--- src/rtl/mux8_pkg.sv ---
// rtl/mux8_pkg.sv - shared constants and state type for the 8:1 mux scan controller
// Purpose: channel/select/counter widths and the scan FSM state encoding.
// Ports: none (package).
package mux8_pkg;

    localparam int NUM_CH = 8;
    localparam int SEL_W  = 3;
    localparam int CNT_W  = 4;

    typedef enum logic [1:0] {
        IDLE = 2'd0,
        SCAN = 2'd1,
        DONE = 2'd2
    } scan_state_t;

endpackage

--- src/rtl/mux8_scan_ctrl_if.sv ---
// rtl/mux8_scan_ctrl_if.sv - control, mux and result handshake bundle for mux8_scan_ctrl
// Purpose: groups the scan request, mux select/sample and result valid/ready signals.
// Signals: start, chan_mask[7:0], mux_out, res_ready (driven by master);
//          sel0/sel1/sel2, busy, res_word[7:0], res_valid (driven by slave = controller).
interface mux8_scan_ctrl_if;
    import mux8_pkg::*;

    logic              start;
    logic [NUM_CH-1:0] chan_mask;
    logic              mux_out;
    logic              sel0;
    logic              sel1;
    logic              sel2;
    logic              busy;
    logic [NUM_CH-1:0] res_word;
    logic              res_valid;
    logic              res_ready;

    modport master (
        output start, chan_mask, mux_out, res_ready,
        input  sel0, sel1, sel2, busy, res_word, res_valid
    );

    modport slave (
        input  start, chan_mask, mux_out, res_ready,
        output sel0, sel1, sel2, busy, res_word, res_valid
    );

endinterface

--- src/rtl/mux8_next_chan.sv ---
// rtl/mux8_next_chan.sv - lowest enabled channel at or above a given index
// Purpose: combinational search used for the first-channel pick and for advancing.
// Ports: mask[7:0] enabled channels, cur[2:0] lower bound, incl (1: >= cur, 0: > cur),
//        nxt[2:0] selected channel, found (a qualifying channel exists).
module mux8_next_chan
    import mux8_pkg::*;
(
    input  logic [NUM_CH-1:0] mask,
    input  logic [SEL_W-1:0]  cur,
    input  logic              incl,
    output logic [SEL_W-1:0]  nxt,
    output logic              found
);

    logic [SEL_W-1:0] idx;

    // Scan from the top down so the lowest qualifying index is the last one written.
    always_comb begin
        nxt   = '0;
        found = 1'b0;
        idx   = '0;
        for (int i = NUM_CH - 1; i >= 0; i--) begin
            idx = SEL_W'(i);
            if (mask[i] && ((idx > cur) || (incl && (idx == cur)))) begin
                nxt   = idx;
                found = 1'b1;
            end
        end
    end

endmodule

--- src/rtl/mux8_scan_ctrl.sv ---
// rtl/mux8_scan_ctrl.sv - scans enabled 8:1 mux channels and returns a packed sample word
// Purpose: on start, selects each enabled channel in ascending order for SETTLE_CYCLES
//          cycles, samples mux_out at the last cycle, and offers the word over valid/ready.
// Ports: clk, rst (async, active high), bus (mux8_scan_ctrl_if.slave: start, chan_mask,
//        mux_out, res_ready in; sel0..sel2, busy, res_word, res_valid out).
// SETTLE_CYCLES must lie in 1..15 so the dwell count fits the 4-bit counter.
module mux8_scan_ctrl
    import mux8_pkg::*;
#(
    parameter int SETTLE_CYCLES = 2
) (
    input  logic             clk,
    input  logic             rst,
    mux8_scan_ctrl_if.slave  bus
);

    scan_state_t       state_q, state_d;
    logic [CNT_W-1:0]  cnt_q, cnt_d;
    logic [NUM_CH-1:0] mask_q, mask_d;
    logic [SEL_W-1:0]  sel_q, sel_d;
    logic [NUM_CH-1:0] word_q, word_d;

    logic [SEL_W-1:0]  first_nxt, adv_nxt;
    logic              first_found, adv_found;

    // First pick looks at the live mask because it is being latched on the same edge.
    mux8_next_chan u_first (
        .mask  (bus.chan_mask),
        .cur   ('0),
        .incl  (1'b1),
        .nxt   (first_nxt),
        .found (first_found)
    );

    mux8_next_chan u_adv (
        .mask  (mask_q),
        .cur   (sel_q),
        .incl  (1'b0),
        .nxt   (adv_nxt),
        .found (adv_found)
    );

    always_ff @(posedge clk or posedge rst) begin
        if (rst) begin
            state_q <= IDLE;
            cnt_q   <= '0;
            mask_q  <= '0;
            sel_q   <= '0;
            word_q  <= '0;
        end else begin
            state_q <= state_d;
            cnt_q   <= cnt_d;
            mask_q  <= mask_d;
            sel_q   <= sel_d;
            word_q  <= word_d;
        end
    end

    always_comb begin
        state_d = state_q;
        cnt_d   = cnt_q;
        mask_d  = mask_q;
        sel_d   = sel_q;
        word_d  = word_q;
        unique case (state_q)
            IDLE: begin
                if (bus.start) begin
                    mask_d = bus.chan_mask;
                    word_d = '0;
                    cnt_d  = '0;
                    if (first_found) begin
                        state_d = SCAN;
                        sel_d   = first_nxt;
                    end else begin
                        state_d = DONE;
                    end
                end
            end
            SCAN: begin
                if (cnt_q == CNT_W'(SETTLE_CYCLES - 1)) begin
                    // Dwell end: capture this channel, then move on or finish.
                    word_d[sel_q] = bus.mux_out;
                    cnt_d         = '0;
                    if (adv_found) begin
                        sel_d = adv_nxt;
                    end else begin
                        state_d = DONE;
                    end
                end else begin
                    cnt_d = cnt_q + CNT_W'(1);
                end
            end
            DONE: begin
                if (bus.res_ready) begin
                    state_d = IDLE;
                end
            end
            default: begin
                state_d = IDLE;
            end
        endcase
    end

    assign bus.sel0      = sel_q[0];
    assign bus.sel1      = sel_q[1];
    assign bus.sel2      = sel_q[2];
    assign bus.busy      = (state_q != IDLE);
    assign bus.res_valid = (state_q == DONE);
    assign bus.res_word  = word_q;

endmodule
--- src/flat_wrapper.sv ---
// flat-port wrapper written by rule: the top's interface ports become plain ports
module mux8_scan_ctrl_flat import mux8_pkg::*;
#(
    parameter int SETTLE_CYCLES = 2
)
  (clk, rst, bus_start, bus_chan_mask, bus_mux_out, bus_res_ready, bus_sel0, bus_sel1, bus_sel2, bus_busy, bus_res_word, bus_res_valid);
  mux8_scan_ctrl_if bus_i ();
  input  logic clk;
  input  logic rst;
  input wire logic [$bits(bus_i.start)-1:0] bus_start;
  input wire logic [$bits(bus_i.chan_mask)-1:0] bus_chan_mask;
  input wire logic [$bits(bus_i.mux_out)-1:0] bus_mux_out;
  input wire logic [$bits(bus_i.res_ready)-1:0] bus_res_ready;
  output wire logic [$bits(bus_i.sel0)-1:0] bus_sel0;
  output wire logic [$bits(bus_i.sel1)-1:0] bus_sel1;
  output wire logic [$bits(bus_i.sel2)-1:0] bus_sel2;
  output wire logic [$bits(bus_i.busy)-1:0] bus_busy;
  output wire logic [$bits(bus_i.res_word)-1:0] bus_res_word;
  output wire logic [$bits(bus_i.res_valid)-1:0] bus_res_valid;
  assign bus_i.start = bus_start;
  assign bus_i.chan_mask = bus_chan_mask;
  assign bus_i.mux_out = bus_mux_out;
  assign bus_i.res_ready = bus_res_ready;
  assign bus_sel0 = bus_i.sel0;
  assign bus_sel1 = bus_i.sel1;
  assign bus_sel2 = bus_i.sel2;
  assign bus_busy = bus_i.busy;
  assign bus_res_word = bus_i.res_word;
  assign bus_res_valid = bus_i.res_valid;
  mux8_scan_ctrl #(.SETTLE_CYCLES(SETTLE_CYCLES)) u_core (.clk(clk), .rst(rst), .bus(bus_i));
endmodule
--- config.mk ---
export PLATFORM = asap7
export DESIGN_NAME = mux8_scan_ctrl_flat
export DESIGN_NICKNAME = d
export VERILOG_FILES = /design/src/rtl/mux8_pkg.sv /design/src/rtl/mux8_scan_ctrl_if.sv /design/src/rtl/mux8_next_chan.sv /design/src/rtl/mux8_scan_ctrl.sv /design/src/flat_wrapper.sv
export SDC_FILE = /design/constraint.sdc
export NUM_CORES = 1
export LEC_CHECK = 0
export BUFFER_PORTS_ARGS = -buffer_cell BUFx3_ASAP7_75t_R
export CELL_PAD_IN_SITES_DETAIL_PLACEMENT = 2
export CELL_PAD_IN_SITES_GLOBAL_PLACEMENT = 2
export CORE_MARGIN = 1.2
export CORE_UTILIZATION = 39
export CORNER = TC
export CTS_BUF_LIST = BUFx4_ASAP7_75t_R
export CTS_CLUSTER_SIZE = 20
export DETAILED_ROUTE_END_ITERATION = 6
export GPL_ROUTABILITY_DRIVEN = 0
export PLACE_DENSITY = 0.86
export SETUP_SLACK_MARGIN = 30.0
export SLEW_MARGIN = 20
export SYNTH_ARGS = -nofsm -noshare
export SYNTH_HDL_FRONTEND = slang
export SYNTH_SLANG_ARGS = --single-unit
--- constraint.sdc ---
# times in ps, capacitances in fF
create_clock -name clk -period 300 [get_ports clk]
set_clock_uncertainty 20 [all_clocks]
set_input_delay 30 -clock clk [delete_from_list [all_inputs] [get_ports clk]]
set_output_delay 30 -clock clk [all_outputs]
set_load 5 [all_outputs]
==> results.txt, run 1 <==
M2 Wirelength: 238 um
largest net degree at the start of global routing: 25
Fmax: 3560 MHz
DIE HEIGHT: 10.1 um
arrival time of the worst setup path: 299 ps
top-area cell type share of the netlist area: 39.2%
first-pass iteration count of the detailed router: 3
Filler Cell Count: 418
initial core utilization: 40.1%
fin crit share: 93.7%
switching power: 0.340 mW
H-Tree Depth: 1
WL/cell: 2.10 um
Async S/R FF share, synth: 100%
Final #Nets: 283
worst slew pin tran: 206 ps
relative slew slack: 35.7%
Finished Layout Cells: 325
grt ovf: 0
R2R Path End: u_core.sel_q[2]$_DFFE_PP0P_
CTS tree: built
Mean Syn Cell Area: 0.136 um^2
synthesized flop and latch total: 24
M4 WL: 35 um
multi-input logic area: 12.0 um^2
M3 wire length: 396 um
total track usage: 7.96%
row count: 28
CTS root buf: BUFx4
maximum fanout along the worst path: 9
Residual DRC: 0
max cap viols: 0
Worst-Skew Late Latency: 55 ps
Post-synth top flop: DFFASRHQNx1
Synth cell types: 34
DIE AREA: 102 um^2
Synth top cells by count: DFFASRHQNx1 (24), INVx1 (23), AO21x1 (18)
First DRT Iteration DRCs: 19
Pint: 0.427 mW
Post-Syn Area: 23.2 um^2
CTS max path bufs: 2
Power Density: 23900 mW/mm^2
number of buffers created by CTS: 3
Worst Path Required: 317 ps
combinational cell fraction of total power: 70.6%
Switching Share: 44.3%
die width: 10.1 um
clock share of power: 6.6%
Area Overhead vs Synth: 38.3%
RR Startpoint: u_core.sel_q[2]$_DFFE_PP0P_
# port buffers: 25
Total Wirelength: 683 um
Mapped Cells: 171
critical path class: register to register
core area: 58.0 um^2
hold crit path type: input pin to async pin
Clk pin slew, worst setup/hold paths: 29 ps
Yosys warnings: 1
routed vias: 1987
most frequent cell after synthesis: DFFASRHQNx1
crit-path most repeated cell: BUFx3
share of post-route cells with drive strength above 1: 47.6%
Worst Setup Start Kind: register
critical-path cell list: BUFx3 > AND3x4 > AOI221x1 > AO221x2 > BUFx3 > AOI22x1
Final Hold Viols: 0
crit path buf inv count: 2
setup TNS: 0 ps
ranking of synthesized cells by area: DFFASRHQNx1 (39%), AO21x1 (6.8%), OA21x2 (6.6%), OAI21x1 (5.5%), AO22x2 (4.4%)
Worst setup EP type: register
max-slew violation count: 0
post-synth top area cell: DFFASRHQNx1
sequential power share: 22.8%
Leak: 24.1 nW
critical path's largest stage delay: 73 ps
max layer used: M5
outcome: completed
first-pass GRT wire length: 1.01 mm
vias in the first global route: 2008
Ant. Diodes: 0
FF+latch area: 9.10 um^2
reg-to-reg setup timing slack: 19 ps
post-route minimum period: 281 ps
CTS sink count: 24
placed cell count: 279
Final Setup Violations: 0
Seq/Total Area, Yosys: 39.2%
crit path max-delay cell type: DFFASRHQNx1
VDD IR max: 4.44 mV
io pins: 26
RSZ-0062 raised after global routing: true
post-detailed-route count of antenna-violating nets: 0
Post-DP HPWL: 459 um
cells on worst reg2reg path: 6
delay-heaviest family, CP: compound AO/OA/AOI/OAI gates
drt via density: 6.11
==> power by group through the flow <==
stage / sequential (mW) / combinational, mW / clock (mW)
floorplan: 0.176 / 0.368 / 0
global placement: 0.181 / 0.432 / 0
detailed placement: 0.183 / 0.441 / 0
CTS: 0.173 / 0.517 / 0.0500
global route: 0.177 / 0.564 / 0.0526
finish: 0.175 / 0.541 / 0.0502
==> sequential cells by signal, indices dropped and copies added, names as in the netlist <==
name / cells
u_core.bus.res_word: 8
u_core.mask_q: 7
u_core.cnt_q: 4
u_core.sel_q: 3
u_core.state_q: 2
==> final cells by class <==
cell class | count | share of cell area (%)
clock inverter | 1 | 0.182
tap | 56 | 5.08
tie | 24 | 3.27
sequential | 24 | 28.3
clock buffer | 3 | 0.953
inverter | 29 | 4.36
multi-input combinational | 111 | 37.3
timing repair buffer | 77 | 20.6
==> stage by stage <==
stage | power (mW) | setup WS (ps) | util (%) | hold WS, ps | cell area (um^2)
floorplan | 0.544 | 33.8 | - | 20.6 | 24.2
global placement | 0.613 | 18.2 | 48.6 | 36.1 | 28.2
detailed placement | 0.624 | 12.4 | 48.6 | 37.6 | 28.2
CTS | 0.740 | 26.1 | 54.5 | 0.747 | 31.6
global route | 0.794 | 11.2 | 55.4 | 5.38 | 32.1
finish | 0.767 | 18.8 | 55.4 | 0.547 | 32.1
==> what timing repair did <==
action | CTS | global route
setup endpoints to repair | 6 | 12
endpoints found under the hold margin | 10 | 2
setup buffers | 15 | 4
gates resized for setup | 1 | 3
gates cloned | 1 | 0
hold buffers | 21 | 1
pin swaps | 4 | 6
==> routing by layer <==
| metal | vias up | GRT usage, % |
|---|---|---|
| M7 | - | 0 |
| M4 | 12 | 1.25 |
| M2 | 1130 | 15.3 |
| M5 | 0 | 1.72 |
| M6 | 0 | 0 |
| M1 | 764 | - |
| M3 | 81 | 19.5 |
==> placed cells by master (no fill, tap or decap), types with 3 or more instances in the layout <==
cell type | synthesis | final
BUFx3 | 0 | 50
DFFASRHQNx1 | 24 | 24
TIEHIx1 | 1 | 24
BUFx2 | 1 | 23
INVx1 | 23 | 22
AO21x1 | 18 | 18
OA21x2 | 15 | 15
OAI21x1 | 11 | 11
NOR2x1 | 8 | 8
NAND2x1 | 8 | 8
AO22x2 | 7 | 7
INVx2 | 5 | 6
OR3x1 | 6 | 6
AND3x1 | 6 | 6
AND2x2 | 4 | 4
AOI22x1 | 3 | 3
OR2x2 | 4 | 3
AOI21x1 | 3 | 3
BUFx4 | 0 | 3
BUFx6f | 4 | 3
==> logic make-up after synthesis <==
family | synth area share, %
compound gates | 32.6
xor+xnor | 0.691
buf+inv | 9.48
flops | 39.2
other cells | 0.188
simple gates | 17.8
==> how the worst max path moves through the flow <==
stage,startpoint,end,cells past startpoint,slack [ps]
after global routing,u_core.sel_q[2]$_DFFE_PP0P_,u_core.sel_q[2]$_DFFE_PP0P_,6,11
after global placement,u_core.sel_q[1]$_DFFE_PP0P_,u_core.sel_q[0]$_DFFE_PP0P_,6,18
after detailed placement,u_core.sel_q[1]$_DFFE_PP0P_,u_core.state_q[1]$_DFFE_PP0P_,6,12
final,u_core.sel_q[2]$_DFFE_PP0P_,u_core.sel_q[2]$_DFFE_PP0P_,6,19
after floorplan,u_core.cnt_q[0]$_DFFE_PP0P_,u_core.bus.res_word[0]$_DFFE_PP0P_,6,34
after CTS,u_core.sel_q[1]$_DFFE_PP0P_,u_core.state_q[1]$_DFFE_PP0P_,7,26
No activity file was read; power rests on OpenSTA's default activity.
==> run 2: changes to the inputs <==
--- a/config.mk
+++ b/config.mk
@@ -5,6 +5,7 @@
 export SDC_FILE = /design/constraint.sdc
 export NUM_CORES = 1
 export LEC_CHECK = 0
+export ABC_AREA = 1
 export BUFFER_PORTS_ARGS = -buffer_cell BUFx3_ASAP7_75t_R
 export CELL_PAD_IN_SITES_DETAIL_PLACEMENT = 2
 export CELL_PAD_IN_SITES_GLOBAL_PLACEMENT = 2
==> run 2 against run 1 <==
  * Critical path depth increased by 2
  * Sequential share of layout area shrank 3.1 points
  * Combinational power rose by 16%
  * Core utilization rose by 1.9 points
  * Clock-buffer cell count did not move
  * Global-route usage hardly changed
==> results.txt, run 2 <==
post-route minimum period: 281 ps (about the same)
Post-Syn Area: 25.7 um^2 (was 23.2 um^2)
WL/cell: 2.28 um (was 2.10 um)
fin crit share: 93.8% (was 93.7%)
Mapped Cells: 199 (was 171)
critical path class: register to register (unchanged)
Final #Nets: 317 (was 283)
ranking of synthesized cells by area: DFFASRHQNx1 (35%), NOR2x1 (8.2%), NAND2x1 (7.5%), OAI21x1 (6.4%), AO21x1 (6.1%) (was DFFASRHQNx1 (39%), AO21x1 (6.8%), OA21x2 (6.6%), OAI21x1 (5.5%), AO22x2 (4.4%))
Final Setup Violations: 0 (unchanged)
Final Hold Viols: 0 (unchanged)
CTS tree: built (unchanged)
grt ovf: 0 (unchanged)
Filler Cell Count: 454 (was 418)
Leak: 27.6 nW (was 24.1 nW)
worst slew pin tran: 223 ps (was 206 ps)
Seq/Total Area, Yosys: 35.4% (was 39.2%)
Residual DRC: 0 (unchanged)
# port buffers: 25 (unchanged)
total track usage: 7.95% (was 7.96%)
Post-DP HPWL: 467 um (was 459 um)
Post-synth top flop: DFFASRHQNx1 (unchanged)
Power Density: 23200 mW/mm^2 (was 23900 mW/mm^2)
most frequent cell after synthesis: INVx1 (was DFFASRHQNx1)
CTS max path bufs: 2 (unchanged)
RSZ-0062 raised after global routing: true (unchanged)
Overall Power: 0.839 mW (was 0.767 mW)
max-slew violation count: 0 (unchanged)
VDD IR max: 3.89 mV (was 4.44 mV)
outcome: completed (unchanged)
Area Overhead vs Synth: 40.7% (was 38.3%)
Yosys warnings: 1 (unchanged)
Synth cell types: 30 (was 34)
drt via density: 6.03 (was 6.11)
Final Util: 57.3% (was 55.4%)
post-synth top area cell: DFFASRHQNx1 (unchanged)
Mean Syn Cell Area: 0.129 um^2 (was 0.136 um^2)
setup TNS: 0 ps (unchanged)
io pins: 26 (unchanged)
DIE AREA: 111 um^2 (was 102 um^2)
max reg flops: 8 (unchanged)
Worst Path Required: 329 ps (was 317 ps)
Synth top cells by count: INVx1 (33), DFFASRHQNx1 (24), NOR2x1 (24) (was DFFASRHQNx1 (24), INVx1 (23), AO21x1 (18))
Worst-Skew Late Latency: 55 ps (about the same)
dpl cell area: 30.9 um^2 (was 28.2 um^2)
first-pass iteration count of the detailed router: 4 (was 3)
routed vias: 2176 (was 1987)
most common cell after layout, fill and taps aside: BUFx3 (unchanged)
Worst Setup Start Kind: register (unchanged)
core area: 63.0 um^2 (was 58.0 um^2)
number of buffers created by CTS: 3 (unchanged)
DIE HEIGHT: 10.5 um (was 10.1 um)
first-pass GRT wire length: 1.11 mm (was 1.01 mm)
H-Tree Depth: 1 (unchanged)
arrival time of the worst setup path: 311 ps (was 299 ps)
post-detailed-route count of antenna-violating nets: 0 (unchanged)
share of post-route cells with drive strength above 1: 42.6% (was 47.6%)
max cap viols: 0 (unchanged)
Post-Layout Inst Area: 36.1 um^2 (was 32.1 um^2)
Total Wirelength: 822 um (was 683 um)
row count: 29 (was 28)
initial core utilization: 40.8% (was 40.1%)
First DRT Iteration DRCs: 37 (was 19)
maximum fanout along the worst path: 6 (was 9)
hold crit path type: input pin to register (was input pin to async pin)
CTS root buf: BUFx4 (unchanged)
Ant. Diodes: 0 (unchanged)
vias in the first global route: 2151 (was 2008)
die width: 10.5 um (was 10.1 um)
synthesized flop and latch total: 24 (unchanged)
Clk pin slew, worst setup/hold paths: 28 ps (was 29 ps)
CTS sink count: 24 (unchanged)
top-area cell type share of the netlist area: 35.4% (was 39.2%)
largest net degree at the start of global routing: 25 (unchanged)
Async S/R FF share, synth: 100% (unchanged)
most frequent cells in the layout: BUFx3 (54), INVx1 (29), DFFASRHQNx1 (24), TIEHIx1 (24), NOR2x1 (22) (was BUFx3 (50), DFFASRHQNx1 (24), TIEHIx1 (24))
Fmax: 3550 MHz (was 3560 MHz)
Worst setup EP type: register (unchanged)
relative slew slack: 30.4% (was 35.7%)
[run 2: cell families (layout without fill, tap and decap cells)]
group                  Yosys count  count (layout)  share of synthesized area [%]
AOI/OAI and AO/OA               56              56                           24.3
buffers and inverters           45             126                           10.6
DFF                             24              24                           35.4
other                            1              24                          0.170
and+or+nand+nor                 73              73                           29.5
[run 2: final timing paths]
| check | startpoint | endpoint | slack (ps) | cells past startpoint |
|---|---|---|---|---|
| worst max-delay path | u_core.cnt_q[0]$_DFFE_PP0P_ | u_core.sel_q[1]$_DFFE_PP0P_ | 19 | 8 |
| worst min-delay path | bus_chan_mask[0] | u_core.sel_q[0]$_DFFE_PP0P_ | 3 | 5 |
| worst max register to register | u_core.cnt_q[0]$_DFFE_PP0P_ | u_core.sel_q[1]$_DFFE_PP0P_ | 19 | 8 |
| worst min register to register | u_core.bus.res_word[0]$_DFFE_PP0P_ | u_core.bus.res_word[0]$_DFFE_PP0P_ | 51 | 2 |
| max in group asynchronous | rst | u_core.bus.res_word[6]$_DFFE_PP0P_ | 218 | 2 |
| min in group asynchronous | rst | u_core.cnt_q[3]$_DFFE_PP0P_ | 4 | 2 |
[run 2: layout make-up]
type | instances | area, um^2 | share of cell area, %
tie cells | 24 | 1.05 | 2.91
inverters | 40 | 2.13 | 5.89
clock inverters | 1 | 0.0583 | 0.161
repair buffers | 82 | 7.36 | 20.4
flip-flops and latches | 24 | 9.10 | 25.2
clock buffers | 3 | 0.306 | 0.847
multi-input cells | 129 | 14.4 | 40.0
well taps | 58 | 1.69 | 4.68
[run 2: metrics by stage]
stage                     instances  setup slack, ps  hold slack [ps]
after CTS                       351             25.7             1.42
after detailed placement        309            -1.49             36.2
after floorplan                 222             16.9             17.9
after global routing            361             11.4             4.31
final                           361             18.7             3.32
after global placement          309             3.59             35.8
[run 2: where the power goes]
| group | switching [mW] | leakage (nW) | internal (mW) | total (mW) |
|---|---|---|---|---|
| Combinational | 0.359 | 23.4 | 0.270 | 0.629 |
| Clock | 0.0313 | 0.409 | 0.0192 | 0.0505 |
| Sequential | 0.0311 | 3.78 | 0.128 | 0.159 |
| Total | 0.421 | 27.6 | 0.417 | 0.839 |
[run 2: metal layers]
layer | wire length (um) | vias to the layer above | part of all wire [%] | GRT usage [%]
M5 | 22 | 0 | 2.7 | 1.89
M3 | 464 | 99 | 56 | 19.0
M7 | 0 | - | 0 | 0
M1 | - | 813 | - | -
M2 | 282 | 1247 | 34 | 15.5
M4 | 52 | 17 | 6.3 | 1.50
M6 | 0 | 0 | 0 | 0
[run 2: repair_timing]
action                                 in CTS  in global routing
resized for setup                          11                 11
setup buffers                              19                 10
setup endpoints to repair                  15                  8
pin swaps                                  12                 10
endpoints found under the hold margin      18                  0
hold buffers                               19                  0
[run 2: critical path: stages, from the launching register on]
cell and delay [ps]:
DFFASRHQNx1 67, INVx1 26, NAND2x1 15, OAI21x1 26, NAND2x2 24, AOI21x1 22, OAI21x1 30, NAND2x1 27
OAI21x1 16
==> run 3: changes to the inputs <==
==> constraint.sdc (replaced) <==
# times in ps, capacitances in fF
create_clock -name clk -period 315 [get_ports clk]
set_clock_uncertainty 20 [all_clocks]
set_input_delay 31.5 -clock clk [delete_from_list [all_inputs] [get_ports clk]]
set_output_delay 31.5 -clock clk [all_outputs]
set_load 5 [all_outputs]
==> run 3 against run 2 <==
  * Sequential share of layout area increased by 1.9 points
  * Register-to-register slack improved by 14 ps
  * Die area unchanged
  * Worst hold slack got worse by 1.7 ps
  * First-iteration DRC count decreased by 43%
  * Global-route usage decreased by 0.76 points
  * Final area decreased by 7.1%
  * Wire length decreased by 17%
  * Critical path depth increased by 2
  * Critical endpoint is now u_core.state_q[1]$_DFFE_PP0P_
==> results.txt, run 3 (synthesis results as in run 2) <==
H-Tree Depth: 1 (unchanged)
cells on worst reg2reg path: 10 (was 8)
combinational cell fraction of total power: 71.8% (was 75.0%)
clock share of power: 6.8% (was 6.0%)
vias in the first global route: 2004 (was 2151)
reg-to-reg setup timing slack: 33 ps (was 19 ps)
arrival time of the worst setup path: 300 ps (was 311 ps)
DIE HEIGHT: 10.5 um (unchanged)
most common cell after layout, fill and taps aside: BUFx3 (unchanged)
relative slew slack: 33.7% (was 30.4%)
Power Density: 20800 mW/mm^2 (was 23200 mW/mm^2)
total track usage: 7.19% (was 7.95%)
post-route minimum period: 282 ps (was 281 ps)
DIE AREA: 111 um^2 (unchanged)
Fmax: 3550 MHz (about the same)
initial core utilization: 40.8% (unchanged)
core area: 63.0 um^2 (unchanged)
crit path buf inv count: 3 (was 1)
Filler Cell Count: 448 (was 454)
max reg flops: 8 (unchanged)
first-pass GRT wire length: 999 um (was 1.11 mm)
hold crit path type: input pin to async pin (was input pin to register)
critical path class: register to register (unchanged)
largest net degree at the start of global routing: 25 (unchanged)
number of buffers created by CTS: 3 (unchanged)
critical path's largest stage delay: 65 ps (was 67 ps)
die width: 10.5 um (unchanged)
CTS root buf: BUFx4 (unchanged)
CP Capture Point: u_core.state_q[1]$_DFFE_PP0P_ (was u_core.sel_q[1]$_DFFE_PP0P_)
outcome: completed (unchanged)
Leak: 24.1 nW (was 27.6 nW)
Switching Share: 51.3% (was 50.2%)
Pint: 0.340 mW (was 0.417 mW)
Worst setup EP type: register (unchanged)
io pins: 26 (unchanged)
RR Startpoint: u_core.sel_q[1]$_DFFE_PP0P_ (was u_core.cnt_q[0]$_DFFE_PP0P_)
share of post-route cells with drive strength above 1: 35.4% (was 42.6%)
fin crit share: 89.5% (was 93.8%)
WL/cell: 1.99 um (was 2.28 um)
RSZ-0062 raised after global routing: true (unchanged)
Worst Path Required: 333 ps (was 329 ps)
maximum fanout along the worst path: 4 (was 6)
crit path max-delay cell type: DFFASRHQNx1 (unchanged)
Overall Power: 0.698 mW (was 0.839 mW)
Area Overhead vs Synth: 30.7% (was 40.7%)
setup TNS: 0 ps (unchanged)
max-slew violation count: 0 (unchanged)
Worst-Skew Late Latency: 54 ps (was 55 ps)
Worst path depth: 10 (was 8)
Final #Nets: 299 (was 317)
Worst Setup Start Kind: register (unchanged)
crit path from: u_core.sel_q[1]$_DFFE_PP0P_ (was u_core.cnt_q[0]$_DFFE_PP0P_)
switching power: 0.358 mW (was 0.421 mW)
first-pass iteration count of the detailed router: 2 (was 4)
Post-DP HPWL: 468 um (was 467 um)
most frequent cells in the layout: BUFx3 (44), INVx1 (32), NOR2x1 (24), DFFASRHQNx1 (24), TIEHIx1 (24) (was BUFx3 (54), INVx1 (29), DFFASRHQNx1 (24), TIEHIx1 (24), NOR2x1 (22))
Final Setup Violations: 0 (unchanged)
grt ovf: 0 (unchanged)
max cap viols: 0 (unchanged)
post-detailed-route count of antenna-violating nets: 0 (unchanged)
routed vias: 1984 (was 2176)
CTS tree: built (unchanged)
Final Hold Viols: 0 (unchanged)
Total Wirelength: 684 um (was 822 um)
delay-heaviest family, CP: simple AND/OR/NAND/NOR gates (was compound AO/OA/AOI/OAI gates)
# port buffers: 25 (unchanged)
critical-path cell list: BUFx3 > NOR2x2 > INVx1 > NAND2x2 > NAND2x2 > NOR2x1 > INVx1 > OAI21x1 > NAND2x1 > OAI21x1 (was INVx1 > NAND2x1 > OAI21x1 > NAND2x2 > AOI21x1 > OAI21x1 > NAND2x1 > OAI21x1)
VDD IR max: 3.80 mV (was 3.89 mV)
worst slew pin tran: 212 ps (was 223 ps)
drt via density: 5.78 (was 6.03)
CTS max path bufs: 2 (unchanged)
R2R Path End: u_core.state_q[1]$_DFFE_PP0P_ (was u_core.sel_q[1]$_DFFE_PP0P_)
Clk pin slew, worst setup/hold paths: 27 ps (was 28 ps)
Residual DRC: 0 (unchanged)
Ant. Diodes: 0 (unchanged)
row count: 29 (unchanged)
sequential power share: 21.4% (was 19.0%)
First DRT Iteration DRCs: 21 (was 37)
CTS sink count: 24 (unchanged)
## run 3: cell types whose count changed in the layout (fill, tap and decap cells not counted), sizes merged
| cell | delta |
|---|---|
| BUF | -18 |
## run 3: metal layers
metal  routed length [um]  track usage [%]
M7                      0                0
M2                    259             14.0
M3                    381             17.3
M6                      0                0
M5                     11             1.33
M4                     31             1.61
## run 3: through the flow
step	instances	setup slack [ps]	utilization [%]	hold slack, ps	cell area (um^2)
global route	343	24.6	53.3	2.04	33.5
finish	343	33.0	53.3	1.63	33.5
global placement	307	19.3	48.4	37.3	30.5
detailed placement	307	14.2	48.4	37.8	30.5
floorplan	222	30.6	-	19.4	26.7
CTS	339	31.7	52.5	2.32	33.1
## run 3: power by group through the flow
stage / clock, mW / sequential (mW) / combinational (mW)
5_1_grt: 0.0501 / 0.151 / 0.523
4_1_cts: 0.0478 / 0.152 / 0.476
6_report: 0.0475 / 0.149 / 0.501
3_3_place_gp: 0 / 0.166 / 0.427
3_5_place_dp: 0 / 0.167 / 0.435
2_1_floorplan: 0 / 0.154 / 0.375
## run 3: area by class of cell
cell class | instances | area (um^2) | area share (%)
inverter | 40 | 2.06 | 6.13
timing repair buffer | 64 | 5.42 | 16.2
sequential | 24 | 9.10 | 27.1
clock inverter | 1 | 0.0583 | 0.174
tie | 24 | 1.05 | 3.13
tap | 58 | 1.69 | 5.04
multi-input combinational | 129 | 13.9 | 41.3
clock buffer | 3 | 0.306 | 0.913
## run 3: what timing repair did
item / in CTS / in global routing
setup buffers: 10 / 4
endpoints found under the hold margin: 10 / 0
endpoints found under the setup margin: 13 / 12
resized for setup: 0 / 3
hold buffers: 18 / 0
pin swaps: 0 / 4
## run 3: worst min path at each step
stage	startpoint	endpoint	slack, ps
6_report	rst	u_core.mask_q[7]$_DFFE_PP0P_	2
3_5_place_dp	bus_chan_mask[6]	u_core.mask_q[6]$_DFFE_PP0P_	38
2_1_floorplan	bus_chan_mask[1]	u_core.mask_q[1]$_DFFE_PP0P_	19
5_1_grt	bus_mux_out	u_core.bus.res_word[1]$_DFFE_PP0P_	2
3_3_place_gp	bus_chan_mask[3]	u_core.mask_q[3]$_DFFE_PP0P_	37
4_1_cts	bus_mux_out	u_core.bus.res_word[4]$_DFFE_PP0P_	2
